## src/rtl/ctrl_mem_wb_pipe.sv

```systemverilog
// ctrl_mem_wb_pipe: Execute->Memory->Writeback control pipeline with branch resolution and data-memory wait-state stalls.
// Define CTRL_PERF_CNT_EN to build the branch-taken and stall-cycle counters; otherwise those ports read 0.
module ctrl_mem_wb_pipe #(
  parameter logic [1:0]  LOAD_CODE = 2'b01,
  parameter int unsigned CNT_W     = 32
) (
  input  logic             clk,
  input  logic             reset,
  input  logic             RegWriteE,
  input  logic [1:0]       ResultSrcE,
  input  logic             MemWriteE,
  input  logic             JumpE,
  input  logic             BranchE,
  input  logic [2:0]       Funct3E,
  input  logic             ZeroE,
  input  logic             LtE,
  input  logic             LtuE,
  input  logic             FlushM,
  input  logic             MemReadyM,
  output logic             PCSrcE,
  output logic             StallM,
  output logic             RegWriteM,
  output logic [1:0]       ResultSrcM,
  output logic             MemWriteM,
  output logic             RegWriteW,
  output logic [1:0]       ResultSrcW,
  output logic [CNT_W-1:0] BranchTakenCnt,
  output logic [CNT_W-1:0] StallCycleCnt
);

  logic branch_cond;
  logic mem_op;
  logic stall;

  always_comb begin
    branch_cond = 1'b0;
    case (Funct3E)
      3'b000:  branch_cond = ZeroE;
      3'b001:  branch_cond = ~ZeroE;
      3'b100:  branch_cond = LtE;
      3'b101:  branch_cond = ~LtE;
      3'b110:  branch_cond = LtuE;
      3'b111:  branch_cond = ~LtuE;
      default: branch_cond = 1'b0;
    endcase
  end

  assign mem_op = MemWriteM | (ResultSrcM == LOAD_CODE);
  assign stall  = mem_op & ~MemReadyM;
  assign StallM = stall;
  // Redirect only when the E instruction actually advances into M.
  assign PCSrcE = (JumpE | (BranchE & branch_cond)) & ~stall;

  always_ff @(posedge clk or negedge reset) begin
    if (!reset) begin
      RegWriteM  <= 1'b0;
      ResultSrcM <= '0;
      MemWriteM  <= 1'b0;
      RegWriteW  <= 1'b0;
      ResultSrcW <= '0;
    end else begin
      if (FlushM) begin
        RegWriteM  <= 1'b0;
        ResultSrcM <= '0;
        MemWriteM  <= 1'b0;
      end else if (!stall) begin
        RegWriteM  <= RegWriteE;
        ResultSrcM <= ResultSrcE;
        MemWriteM  <= MemWriteE;
      end
      // A held M instruction sends a bubble so it writes back only once.
      if (stall) begin
        RegWriteW  <= 1'b0;
        ResultSrcW <= '0;
      end else begin
        RegWriteW  <= RegWriteM;
        ResultSrcW <= ResultSrcM;
      end
    end
  end

`ifdef CTRL_PERF_CNT_EN
  logic [CNT_W-1:0] branch_cnt;
  logic [CNT_W-1:0] stall_cnt;

  always_ff @(posedge clk or negedge reset) begin
    if (!reset) begin
      branch_cnt <= '0;
      stall_cnt  <= '0;
    end else begin
      branch_cnt <= branch_cnt + CNT_W'(PCSrcE);
      stall_cnt  <= stall_cnt + CNT_W'(stall);
    end
  end

  assign BranchTakenCnt = branch_cnt;
  assign StallCycleCnt  = stall_cnt;
`else
  assign BranchTakenCnt = '0;
  assign StallCycleCnt  = '0;
`endif

endmodule

```

## config.mk

```make
export PLATFORM = ihp-sg13g2
export DESIGN_NAME = ctrl_mem_wb_pipe
export DESIGN_NICKNAME = d
export VERILOG_FILES = /design/src/rtl/ctrl_mem_wb_pipe.sv
export SDC_FILE = /design/constraint.sdc
export NUM_CORES = 1
export LEC_CHECK = 0
export ABC_AREA = 1
export ABC_CLOCK_PERIOD_IN_PS = 1750
export BUFFER_PORTS_ARGS = -buffer_cell sg13g2_buf_4
export CAP_MARGIN = 40
export CORE_AREA = 18 18 81 84
export DETAILED_ROUTE_END_ITERATION = 6
export DIE_AREA = 0 0 99 102
export PLACE_DENSITY = 0.69
export SLEW_MARGIN = 20
export SYNTH_ARGS = -nofsm -noshare
export SYNTH_HDL_FRONTEND = slang
export SYNTH_SLANG_ARGS = --single-unit
export TNS_END_PERCENT = 10
```

## constraint.sdc

```tcl
create_clock -name clk -period 1.75 [get_ports clk]
set_input_delay 0 -clock clk [delete_from_list [all_inputs] [get_ports clk]]
set_output_delay 0 -clock clk [all_outputs]
set_load 0.01 [all_outputs]
```

==> results of run 1 <==
-- per-stage QoR --
step | area, um^2 | setup WS [ns] | power (uW) | utilization
2_1_floorplan | 1570 | 1.05 | 312 | -
3_3_place_gp | 1460 | 1.05 | 329 | 0.364
3_5_place_dp | 1460 | 1.01 | 330 | 0.364
4_1_cts | 1510 | 0.960 | 401 | 0.376
5_1_grt | 1520 | 0.885 | 433 | 0.380
6_report | 1520 | 0.966 | 407 | 0.380
-- power groups by stage --
stage	combinational (uW)	sequential, uW	clock, uW
finish	103	234	70.0
detailed placement	93.5	237	0
global placement	92.5	236	0
CTS	95.2	234	71.6
floorplan	73.9	238	0
global route	115	234	83.7
-- cells by family after synthesis --
logic type             Yosys count  share of synthesized area
buffers and inverters           73                      0.469
and+or+nand+nor                 21                      0.169
DFF                              7                      0.307
AOI/OAI and AO/OA                6                     0.0487
other                            1                    0.00649
-- tightest hold or removal path, delay by kind of cell --
kind                   cells  cell delay, ns
and+or+nand+nor            1            0.03
AOI/OAI and AO/OA          1            0.05
buffers and inverters      1            0.06
-- registers in the layout, summed over array words and instances (netlist names) --
register / cells
MemWriteM: 1
ResultSrcW: 2
RegWriteM: 1
RegWriteW: 1
ResultSrcM: 2
-- cell usage after synthesis --
cell type / number / area share
sg13g2_a21oi_1: 3 / 0.024
sg13g2_buf_1: 64 / 0.42
sg13g2_dfrbpq_1: 7 / 0.31
sg13g2_inv_1: 5 / 0.024
sg13g2_inv_2: 3 / 0.019
sg13g2_inv_4: 1 / 0.0097
sg13g2_nand2_1: 7 / 0.045
sg13g2_nand2_2: 2 / 0.019
sg13g2_nand2b_1: 1 / 0.0081
sg13g2_nand2b_2: 1 / 0.013
sg13g2_nand3_1: 6 / 0.049
sg13g2_nor2_1: 3 / 0.019
sg13g2_nor3_2: 1 / 0.015
sg13g2_o21ai_1: 3 / 0.024
sg13g2_tielo: 1 / 0.0065
-- area by class of cell --
cell class	instances	area (um^2)	share of cell area
clock buffer	3	27.2	0.0179
tie	64	464	0.305
timing repair buffer	26	381	0.250
sequential	7	343	0.225
multi-input combinational	27	243	0.160
inverter	9	59.9	0.0393
clock inverter	1	5.44	0.00357
-- routing by layer --
layer	vias up	track usage	wire length, um
Metal1	264	-	-
Metal2	162	0.109	1790
Metal3	0	0.0576	1180
Metal4	0	0	0
Metal5	-	0	0
-- worst max path at each step --
stage / startpoint / slack [ns] / depth (start not counted) / to
2_1_floorplan: ResultSrcM[0] / 1.05 / 6 / RegWriteM
3_3_place_gp: ResultSrcM[0] / 1.05 / 6 / ResultSrcM[1]
3_5_place_dp: ResultSrcM[0] / 1.01 / 6 / RegWriteM
4_1_cts: ResultSrcM[0] / 0.96 / 6 / PCSrcE
5_1_grt: ResultSrcM[1] / 0.89 / 5 / PCSrcE
6_report: ResultSrcM[1] / 0.97 / 5 / PCSrcE
==> impl_metrics.yaml, run 1 <==
cts:
  clk_path_buf_depth: 2
  clkSinkCount: 7
  post_cts_hold_buffer_count: 1
  worstSkewPairLatency_ns: 0.15
  post_cts_repair_resize_count: 0
  path_clk_slew_ns: 0.04
  tritoncts: "built"
  h-tree-depth: 1
  numCtsBuffers: 3
  clock-root-buffer: "sg13g2_buf_2"
  post_cts.repair.setup_buffers: 0
yosys:
  synth.avg_cell_area_um2: 10.3
  syn-cell-area_mm2: 0.00112
  synthesis.yosys.warnings: 1
  synth_seq_cells: 7
  yosysSeqAreaShare: 0.307
  synthCells: 108
  yosys.cell_types.count: 15
global_routing:
  grtUsageTotal: 0.0403
  first_global_vias: 501
  grt_overflow: 0
  maximum_number_of_pins_on_one_net_before_global_route_repair: 8
  antenna_found_initial: 0
  grt_first_pass_wirelength_um: 4150
worst_setup_path:
  worst-setup-path-type: "flop to output port"
  crit_arrival_ns: 0.78
  reg2reg_slack_ns: 1.00
  critPathRequiredTime_ns: 1.75
  crit_path_cells: "nor3_2 -> inv_2 -> nand2_2 -> a21oi_1 -> buf_4"
  reg2regPathDepth: 6
  cp_num_buf_inv: 2
  slowest_stage: "sg13g2_dfrbpq_1"
  timing.critical_path.slowest_cell_delay_ns: 0.22
  timing.rr.start: "ResultSrcM[0]"
  end_kind: "output port"
  worst_path_dominant_cell_family: "flip-flops"
  path_max_fanout: 7
  cp-start-kind: "flop"
  worst_reg2reg_endpoint: "RegWriteM"
outcome:
  outcome: "finished clean"
drt:
  vias_per_cell: 3.11
  detail_route.wirelength_um: 2970
  drc: 0
  number_of_vias_in_the_routed_layout: 426
  pre_repair_dr_iteration_count: 4
  drt.antenna.violating_nets: 0
  wl_per_cell_um: 21.6
  drt_first_iter_violations: 13
floorplan:
  tap_cells: 0
  floorplan.initialDensity: 0.279
  core-area_mm2: 0.00401
  dieHeight_um: 102
  die_area_mm2: 0.0101
  dieWidth_um: 99
  ioPinCount: 89
  num_rows: 17
pwr:
  internal-power_uw: 307
  power_leakage_uw: 0.162
  sequentialPowerShare: 0.575
  power.net_switching_uw: 99.8
  swShare: 0.245
  ir_worst_vdd_mv: 0.691
  p_per_area_mw_per_mm2: 267
  p_comb_frac: 0.253
  clock_power_share: 0.172
min_path:
  worstHoldPathType: "primary input to flop"
  hold-path-cell-count: 3
  whs_endpoint: "MemWriteM"
  hold_path.startpoint: "MemWriteE"
placement:
  port_buffers: 24
  finalWeightedCongestion: 0.552
  placedCellCount: 131
  hpwlAfterDp_um: 2800
run:
  max_cap_violations: 0
cells_and_area:
  layout.nets: 154
  filler_cell_count: 262
  most-common-layout-cells: "64 x sg13g2_tielo, 24 x sg13g2_buf_4, 7 x sg13g2_dfrbpq_1, 7 x sg13g2_nand2_1"
  instances_no_fill: 137
  antenna_fix_cells: 0
  layout.cells.most_common: "sg13g2_tielo"
  flow.area_growth_from_synthesis_pct: 36.4
  layout-drive-gt1-share: 0.255
timing:
  period_needed_ns: 0.784
  post-route-period-util: 0.448
  worst_slew_pin_slew_ns: 0.116
  final-hold-violation-count: 0
  timing.final.max_slew_violations: 0
  timing.max_slew.rel_slack: 0.954
  fanout_violations: 0
  setup_total_negative_slack_ns: 0
  setup_repair_after_global_routing_missed_its_margin: "no"
  clock_skew_ns: 0.00332
  timing.fmax_mhz: 1280
  final_setup_viols: 0
  hold_ws_ns: 0.0163
Power figures use the tool's default switching activity.
==> inputs of run 2 (changes only) <==
--- a/config.mk
+++ b/config.mk
@@ -5,14 +5,14 @@
 export SDC_FILE = /design/constraint.sdc
 export NUM_CORES = 1
 export LEC_CHECK = 0
-export ABC_AREA = 1
-export ABC_CLOCK_PERIOD_IN_PS = 1750
+export ABC_AREA = 0
+export ABC_CLOCK_PERIOD_IN_PS = 800
 export BUFFER_PORTS_ARGS = -buffer_cell sg13g2_buf_4
 export CAP_MARGIN = 40
 export CORE_AREA = 18 18 81 84
 export DETAILED_ROUTE_END_ITERATION = 6
 export DIE_AREA = 0 0 99 102
-export PLACE_DENSITY = 0.69
+export PLACE_DENSITY = 0.68
 export SLEW_MARGIN = 20
 export SYNTH_ARGS = -nofsm -noshare
 export SYNTH_HDL_FRONTEND = slang
==> constraint.sdc (replaced) <==
create_clock -name clk -period 0.8 [get_ports clk]
set_input_delay 0 -clock clk [delete_from_list [all_inputs] [get_ports clk]]
set_output_delay 0 -clock clk [all_outputs]
set_load 0.01 [all_outputs]
==> run 2 against run 1 <==
Net effect: non-clock buffer count increased by 5; critical path depth increased by 1; clock power increased by 130%; sequential power increased by 120%; combinational power increased by 130%; the flow now finishes with violations (setup timing).
==> impl_metrics.yaml, run 2 <==
placement:
  post_dp_area_mm2: 0.00145
  finalWeightedCongestion: 0.587
  port_buffers: 24
  hpwlAfterDp_um: 2810
timing:
  timing.max_slew.rel_slack: 0.954
  clock_skew_ns: 0.00110
  setup_total_negative_slack_ns: -0.140
  period_needed_ns: 0.879
  setup_repair_after_global_routing_missed_its_margin: "yes"
  post-route-period-util: 1.10
  timing.final.max_slew_violations: 0
  hold_ws_ns: 0.0291
  final.setup.worst_slack_ns: -0.0791
  timing.fmax_mhz: 1140
  worst_slew_pin_slew_ns: 0.115
  fanout_violations: 0
  final-hold-violation-count: 0
  final_setup_viols: 3
cts:
  path_clk_slew_ns: 0.05
  clkSinkCount: 7
  numCtsBuffers: 3
  h-tree-depth: 1
  tritoncts: "built"
  clock-root-buffer: "sg13g2_buf_2"
  worstSkewPairLatency_ns: 0.15
  clk_path_buf_depth: 2
worst_setup_path:
  cp-start-kind: "flop"
  crit_arrival_ns: 0.92
  timing.rr.start: "ResultSrcM[0]"
  cp_num_buf_inv: 2
  timing.critical_path.slowest_cell_delay_ns: 0.19
  reg2regPathDepth: 6
  cp_common_cell: "sg13g2_buf_1"
  end_kind: "flop"
  path_max_fanout: 2
  worst_path_dominant_cell_family: "flip-flops"
  slowest_stage: "sg13g2_dfrbpq_2"
  critPathRequiredTime_ns: 0.84
  worst_reg2reg_endpoint: "RegWriteM"
  crit_path_cells: "nor2b_2 -> o21ai_1 -> buf_1 -> buf_1 -> mux2_1 -> nor2b_1"
  reg2reg_slack_ns: -0.08
  worst-setup-path-type: "flop to flop"
cells_and_area:
  flow.area_growth_from_synthesis_pct: 40.9
  most-common-layout-cells: "64 x sg13g2_tielo, 24 x sg13g2_buf_4, 5 x sg13g2_dfrbpq_1, 5 x sg13g2_buf_2"
  filler_cell_count: 266
  layout.nets: 151
  antenna_fix_cells: 0
  top_regs: "ResultSrcM: 2 flops, ResultSrcW: 2 flops"
  multi_input_area_um2: 259
  finalInstanceArea_mm2: 0.00153
  post-route-util: 0.382
  layout-drive-gt1-share: 0.239
  layout.area.seq_um2: 347
  layout.cells.most_common: "sg13g2_tielo"
floorplan:
  floorplan.initialDensity: 0.271
  dieWidth_um: 99
  die_area_mm2: 0.0101
  dieHeight_um: 102
  tap_cells: 0
  ioPinCount: 89
  core-area_mm2: 0.00401
  num_rows: 17
drt:
  number_of_vias_in_the_routed_layout: 444
  drt.antenna.violating_nets: 0
  drt_first_iter_violations: 37
  wl_per_cell_um: 24.0
  vias_per_cell: 3.31
  detail_route.wirelength_um: 3210
  pre_repair_dr_iteration_count: 4
  drc: 0
yosys:
  library_cell_with_the_highest_instance_count_after_synthesis: "sg13g2_buf_1"
  synth.top_cells.by_count: "64 x sg13g2_buf_1, 7 x sg13g2_dfrbpq_1, 4 x sg13g2_nor2_1, 4 x sg13g2_o21ai_1"
  yosysSeqAreaShare: 0.316
  synth.largest_area_cell: "sg13g2_buf_1"
  post_synth_main_area_contributors: "sg13g2_buf_1 43%, sg13g2_dfrbpq_1 32%, sg13g2_mux2_1 3.3%, sg13g2_o21ai_1 3.3%, sg13g2_nor2_1 2.7%"
  synthesis.yosys.warnings: 1
  dominantRegCellSynth: "sg13g2_dfrbpq_1"
  synthCells: 100
  yosys.cell_types.count: 14
  synth.avg_cell_area_um2: 10.9
  syn-cell-area_mm2: 0.00109
  synth_seq_cells: 7
  synth.top_cell.area_share: 0.427
global_routing:
  grt_first_pass_wirelength_um: 4400
  antenna_found_initial: 0
  grt_overflow: 0
  first_global_vias: 529
  grtUsageTotal: 0.0434
  maximum_number_of_pins_on_one_net_before_global_route_repair: 8
pwr:
  power_leakage_uw: 0.162
  ir_worst_vdd_mv: 3.03
  p_per_area_mw_per_mm2: 592
outcome:
  outcome: "finished with violations"
  failed_checks: "setup timing"
min_path:
  worstHoldPathType: "primary input to flop"
  hold-path-cell-count: 3
  hold_path.startpoint: "MemWriteE"
  whs_endpoint: "MemWriteM"
run:
  max_cap_violations: 0
[run 2: cells by family (layout without fill, tap and decap cells)]
family	count (synthesis)	count (layout)	share of synthesized area
buffers and inverters	67	38	0.442
and+or+nand+nor	12	12	0.0935
AOI/OAI and AO/OA	9	9	0.0818
DFF	7	7	0.316
xor gates and xnor gates	2	2	0.0267
muxes	2	2	0.0334
other	1	64	0.00668
[run 2: power by group]
| group | total, uW | switching, uW | internal, uW |
|---|---|---|---|
| logic | 237 | 133 | 104 |
| registers | 511 | 9.15 | 502 |
| clock network | 159 | 80.8 | 77.7 |
| total | 907 | 223 | 684 |
[run 2: metal layers]
layer | track usage | wire, um | vias up
Metal4 | 0 | 17 | 0
Metal1 | - | - | 257
Metal2 | 0.107 | 1700 | 183
Metal3 | 0.0702 | 1490 | 4
Metal5 | 0 | 0 | -
[run 2: cell type report]
cell class                      count  share of cell area
Multi-Input combinational cell     25               0.169
Inverter                            3              0.0107
Clock inverter                      1             0.00355
Sequential cell                     7               0.226
Tie cell                           64               0.303
Clock buffer                        3              0.0178
Timing Repair Buffer               31               0.269
[run 2: what timing repair did]
action / in CTS / in global routing
resized for setup: 1 / 1
endpoints found under the hold margin: 4 / 0
setup buffers: 3 / 1
hold buffers: 1 / 0
pin swaps: 1 / 1
gates cloned: 0 / 0
setup endpoints to repair: 2 / 5
[run 2: worst reg2reg max path, delay by kind of cell, from the launching register on]
kind	cells	stage delay, ns
AND/OR/NAND/NOR	2	0.15
buffers and inverters	2	0.16
flip-flops	1	0.19
multiplexers	1	0.16
AO/OA/AOI/OAI	1	0.10
[run 2: how the worst max path moves through the flow]
| stage | start | end | slack, ns | depth (start not counted) |
|---|---|---|---|---|
| floorplan | ResultSrcM[0] | RegWriteM | -0.03 | 4 |
| global placement | ResultSrcM[0] | PCSrcE | 0.07 | 6 |
| detailed placement | ResultSrcM[1] | PCSrcE | 0.03 | 6 |
| CTS | ResultSrcM[0] | PCSrcE | -0.05 | 6 |
| global route | ResultSrcM[0] | RegWriteM | -0.14 | 6 |
| finish | ResultSrcM[0] | RegWriteM | -0.08 | 6 |
[run 2: per-stage QoR]
step	std cells	total power, uW	setup slack, ns
final	134	907	-0.0791
after global routing	134	962	-0.138
after CTS	133	895	-0.0479
after detailed placement	125	726	0.0308
after global placement	125	723	0.0683
after floorplan	163	684	-0.0252
==> inputs of run 3 (changes only) <==
--- a/config.mk
+++ b/config.mk
@@ -8,11 +8,13 @@
 export ABC_AREA = 0
 export ABC_CLOCK_PERIOD_IN_PS = 800
 export BUFFER_PORTS_ARGS = -buffer_cell sg13g2_buf_4
-export CAP_MARGIN = 40
+export CAP_MARGIN = 30
 export CORE_AREA = 18 18 81 84
 export DETAILED_ROUTE_END_ITERATION = 6
 export DIE_AREA = 0 0 99 102
 export PLACE_DENSITY = 0.68
+export RECOVER_POWER = 100
+export REMOVE_ABC_BUFFERS = 1
 export SLEW_MARGIN = 20
 export SYNTH_ARGS = -nofsm -noshare
 export SYNTH_HDL_FRONTEND = slang
==> run 3 against run 2 <==
Net effect: register-to-register slack improved by 0.03 ns; global-route usage increased by 0.073 points; the run still ends with setup timing unresolved; worst hold slack about the same; sequential power decreased by 1%; highest routed layer is now Metal3.
==> impl_metrics.yaml, run 3 (same netlist as run 2, synthesis figures left out) <==
floorplan:
  dieWidth_um: 99
  ioPinCount: 89
  num_rows: 17
  dieHeight_um: 102
  floorplan.initialDensity: 0.271
  die_area_mm2: 0.0101
  tap_cells: 0
  core-area_mm2: 0.00401
cts:
  h-tree-depth: 1
  clock-root-buffer: "sg13g2_buf_2"
  path_clk_slew_ns: 0.05
  numCtsBuffers: 3
  clk_path_buf_depth: 2
  clkSinkCount: 7
  worstSkewPairLatency_ns: 0.15
  tritoncts: "built"
worst_setup_path:
  crit_path_cells: "nor2b_1 -> o21ai_1 -> buf_1 -> buf_1 -> mux2_1 -> nor2b_1"
  cp_num_buf_inv: 2
  end_kind: "flop"
  path_max_fanout: 2
  worst_reg2reg_endpoint: "RegWriteM"
  reg2regPathDepth: 6
  timing.rr.start: "ResultSrcM[0]"
  timing.critical_path.slowest_cell_delay_ns: 0.18
  critPathRequiredTime_ns: 0.85
  reg2reg_slack_ns: -0.05
  cp-start-kind: "flop"
  worst_path_dominant_cell_family: "flip-flops"
  slowest_stage: "sg13g2_dfrbpq_1"
  crit_arrival_ns: 0.90
  worst-setup-path-type: "flop to flop"
cells_and_area:
  layout.nets: 152
  layout.cells.most_common: "sg13g2_tielo"
  post-route-util: 0.380
  antenna_fix_cells: 0
  flow.area_growth_from_synthesis_pct: 40.1
  layout-drive-gt1-share: 0.185
  filler_cell_count: 265
  most-common-layout-cells: "64 x sg13g2_tielo, 19 x sg13g2_buf_4, 7 x sg13g2_dfrbpq_1, 7 x sg13g2_buf_1, 5 x sg13g2_buf_2"
  top_regs: "ResultSrcM: 2 flops, ResultSrcW: 2 flops"
timing:
  setup_repair_after_global_routing_missed_its_margin: "yes"
  timing.final.max_slew_violations: 0
  worst_slew_pin_slew_ns: 0.185
  fanout_violations: 0
  final-hold-violation-count: 0
  post-route-period-util: 1.07
  final_setup_viols: 2
  final.setup.worst_slack_ns: -0.0541
  clock_skew_ns: 0.00575
  period_needed_ns: 0.854
  timing.fmax_mhz: 1170
  timing.max_slew.rel_slack: 0.926
global_routing:
  grtUsageTotal: 0.0441
  maximum_number_of_pins_on_one_net_before_global_route_repair: 8
  first_global_vias: 572
  grt_first_pass_wirelength_um: 4490
  grt_overflow: 0
  antenna_found_initial: 0
placement:
  port_buffers: 24
  place_worst_setup_slack_ns: 0.0664
  finalWeightedCongestion: 0.584
  hpwlAfterDp_um: 2840
min_path:
  hold_path.startpoint: "MemWriteE"
  hold-path-cell-count: 3
  whs_endpoint: "MemWriteM"
  worstHoldPathType: "primary input to flop"
drt:
  detail_route.wirelength_um: 3150
  wl_per_cell_um: 23.3
  drt.antenna.violating_nets: 0
  drt_first_iter_violations: 31
  vias_per_cell: 3.29
  drc: 0
  number_of_vias_in_the_routed_layout: 444
  pre_repair_dr_iteration_count: 3
run:
  max_cap_violations: 0
pwr:
  power_leakage_uw: 0.161
  ir_worst_vdd_mv: 2.54
  p_per_area_mw_per_mm2: 591
outcome:
  failed_checks: "setup timing"
  outcome: "finished with violations"
## run 3: cell count changes in the layout (fill, tap and decap cells not counted), sizes merged
| cell | previous run | this run |
|---|---|---|
| dlygate4sd2 | 0 | 3 |
| buf | 33 | 31 |
## run 3: power by group
group / internal [uW] / switching [uW]
logic: 98.2 / 135
clock network: 77.7 / 81.9
registers: 500 / 6.68
## run 3: worst register-to-register path: cells and delay by family (launching register included)
kind / cells / stage delay (ns)
buf+inv: 2 / 0.17
compound gates: 1 / 0.10
mux: 1 / 0.16
simple gates: 2 / 0.14
flops: 1 / 0.18
## run 3: area by class of cell
type                            count  area (um^2)  share of cell area
Inverter                            3         16.3              0.0107
Sequential cell                     7          343               0.225
Tie cell                           64          464               0.305
Clock buffer                        3         27.2              0.0179
Multi-Input combinational cell     25          261               0.172
Timing Repair Buffer               32          405               0.266
Clock inverter                      1         5.44             0.00358
## run 3: per-stage QoR
| step | total power, uW | area, um^2 | cells | TNS [ns] | hold slack [ns] |
|---|---|---|---|---|---|
| floorplan | 621 | 1080 | 99 | -0.0409 | 0.0527 |
| global placement | 721 | 1450 | 126 | 0 | 0.142 |
| detailed placement | 724 | 1450 | 126 | 0 | 0.144 |
| CTS | 893 | 1530 | 135 | -0.0940 | 0.0238 |
| global route | 958 | 1520 | 135 | -0.264 | 0.0272 |
| finish | 899 | 1520 | 135 | -0.0961 | 0.0293 |
## run 3: repair_timing
action / 4_1_cts / 5_1_grt
gates resized for setup: 1 / 2
pin swaps: 1 / 1
endpoints found under the setup margin: 2 / 8
setup buffers: 4 / 0
hold buffers: 1 / 0
endpoints found under the hold margin: 4 / 0
## run 3: worst max-delay path by stage
stage / to / slack, ns / depth (start not counted) / start
final: RegWriteM / -0.05 / 6 / ResultSrcM[0]
after CTS: PCSrcE / -0.06 / 6 / ResultSrcM[0]
after detailed placement: PCSrcE / 0.07 / 6 / ResultSrcM[0]
after global routing: RegWriteM / -0.12 / 6 / ResultSrcM[0]
after floorplan: RegWriteM / -0.04 / 4 / ResultSrcM[0]
after global placement: PCSrcE / 0.1 / 5 / MemWriteM
## run 3: layer usage
layer | routed length (um) | track usage
Metal5 | 0 | 0
Metal2 | 1740 | 0.108
Metal3 | 1410 | 0.0721
Metal4 | 0 | 0
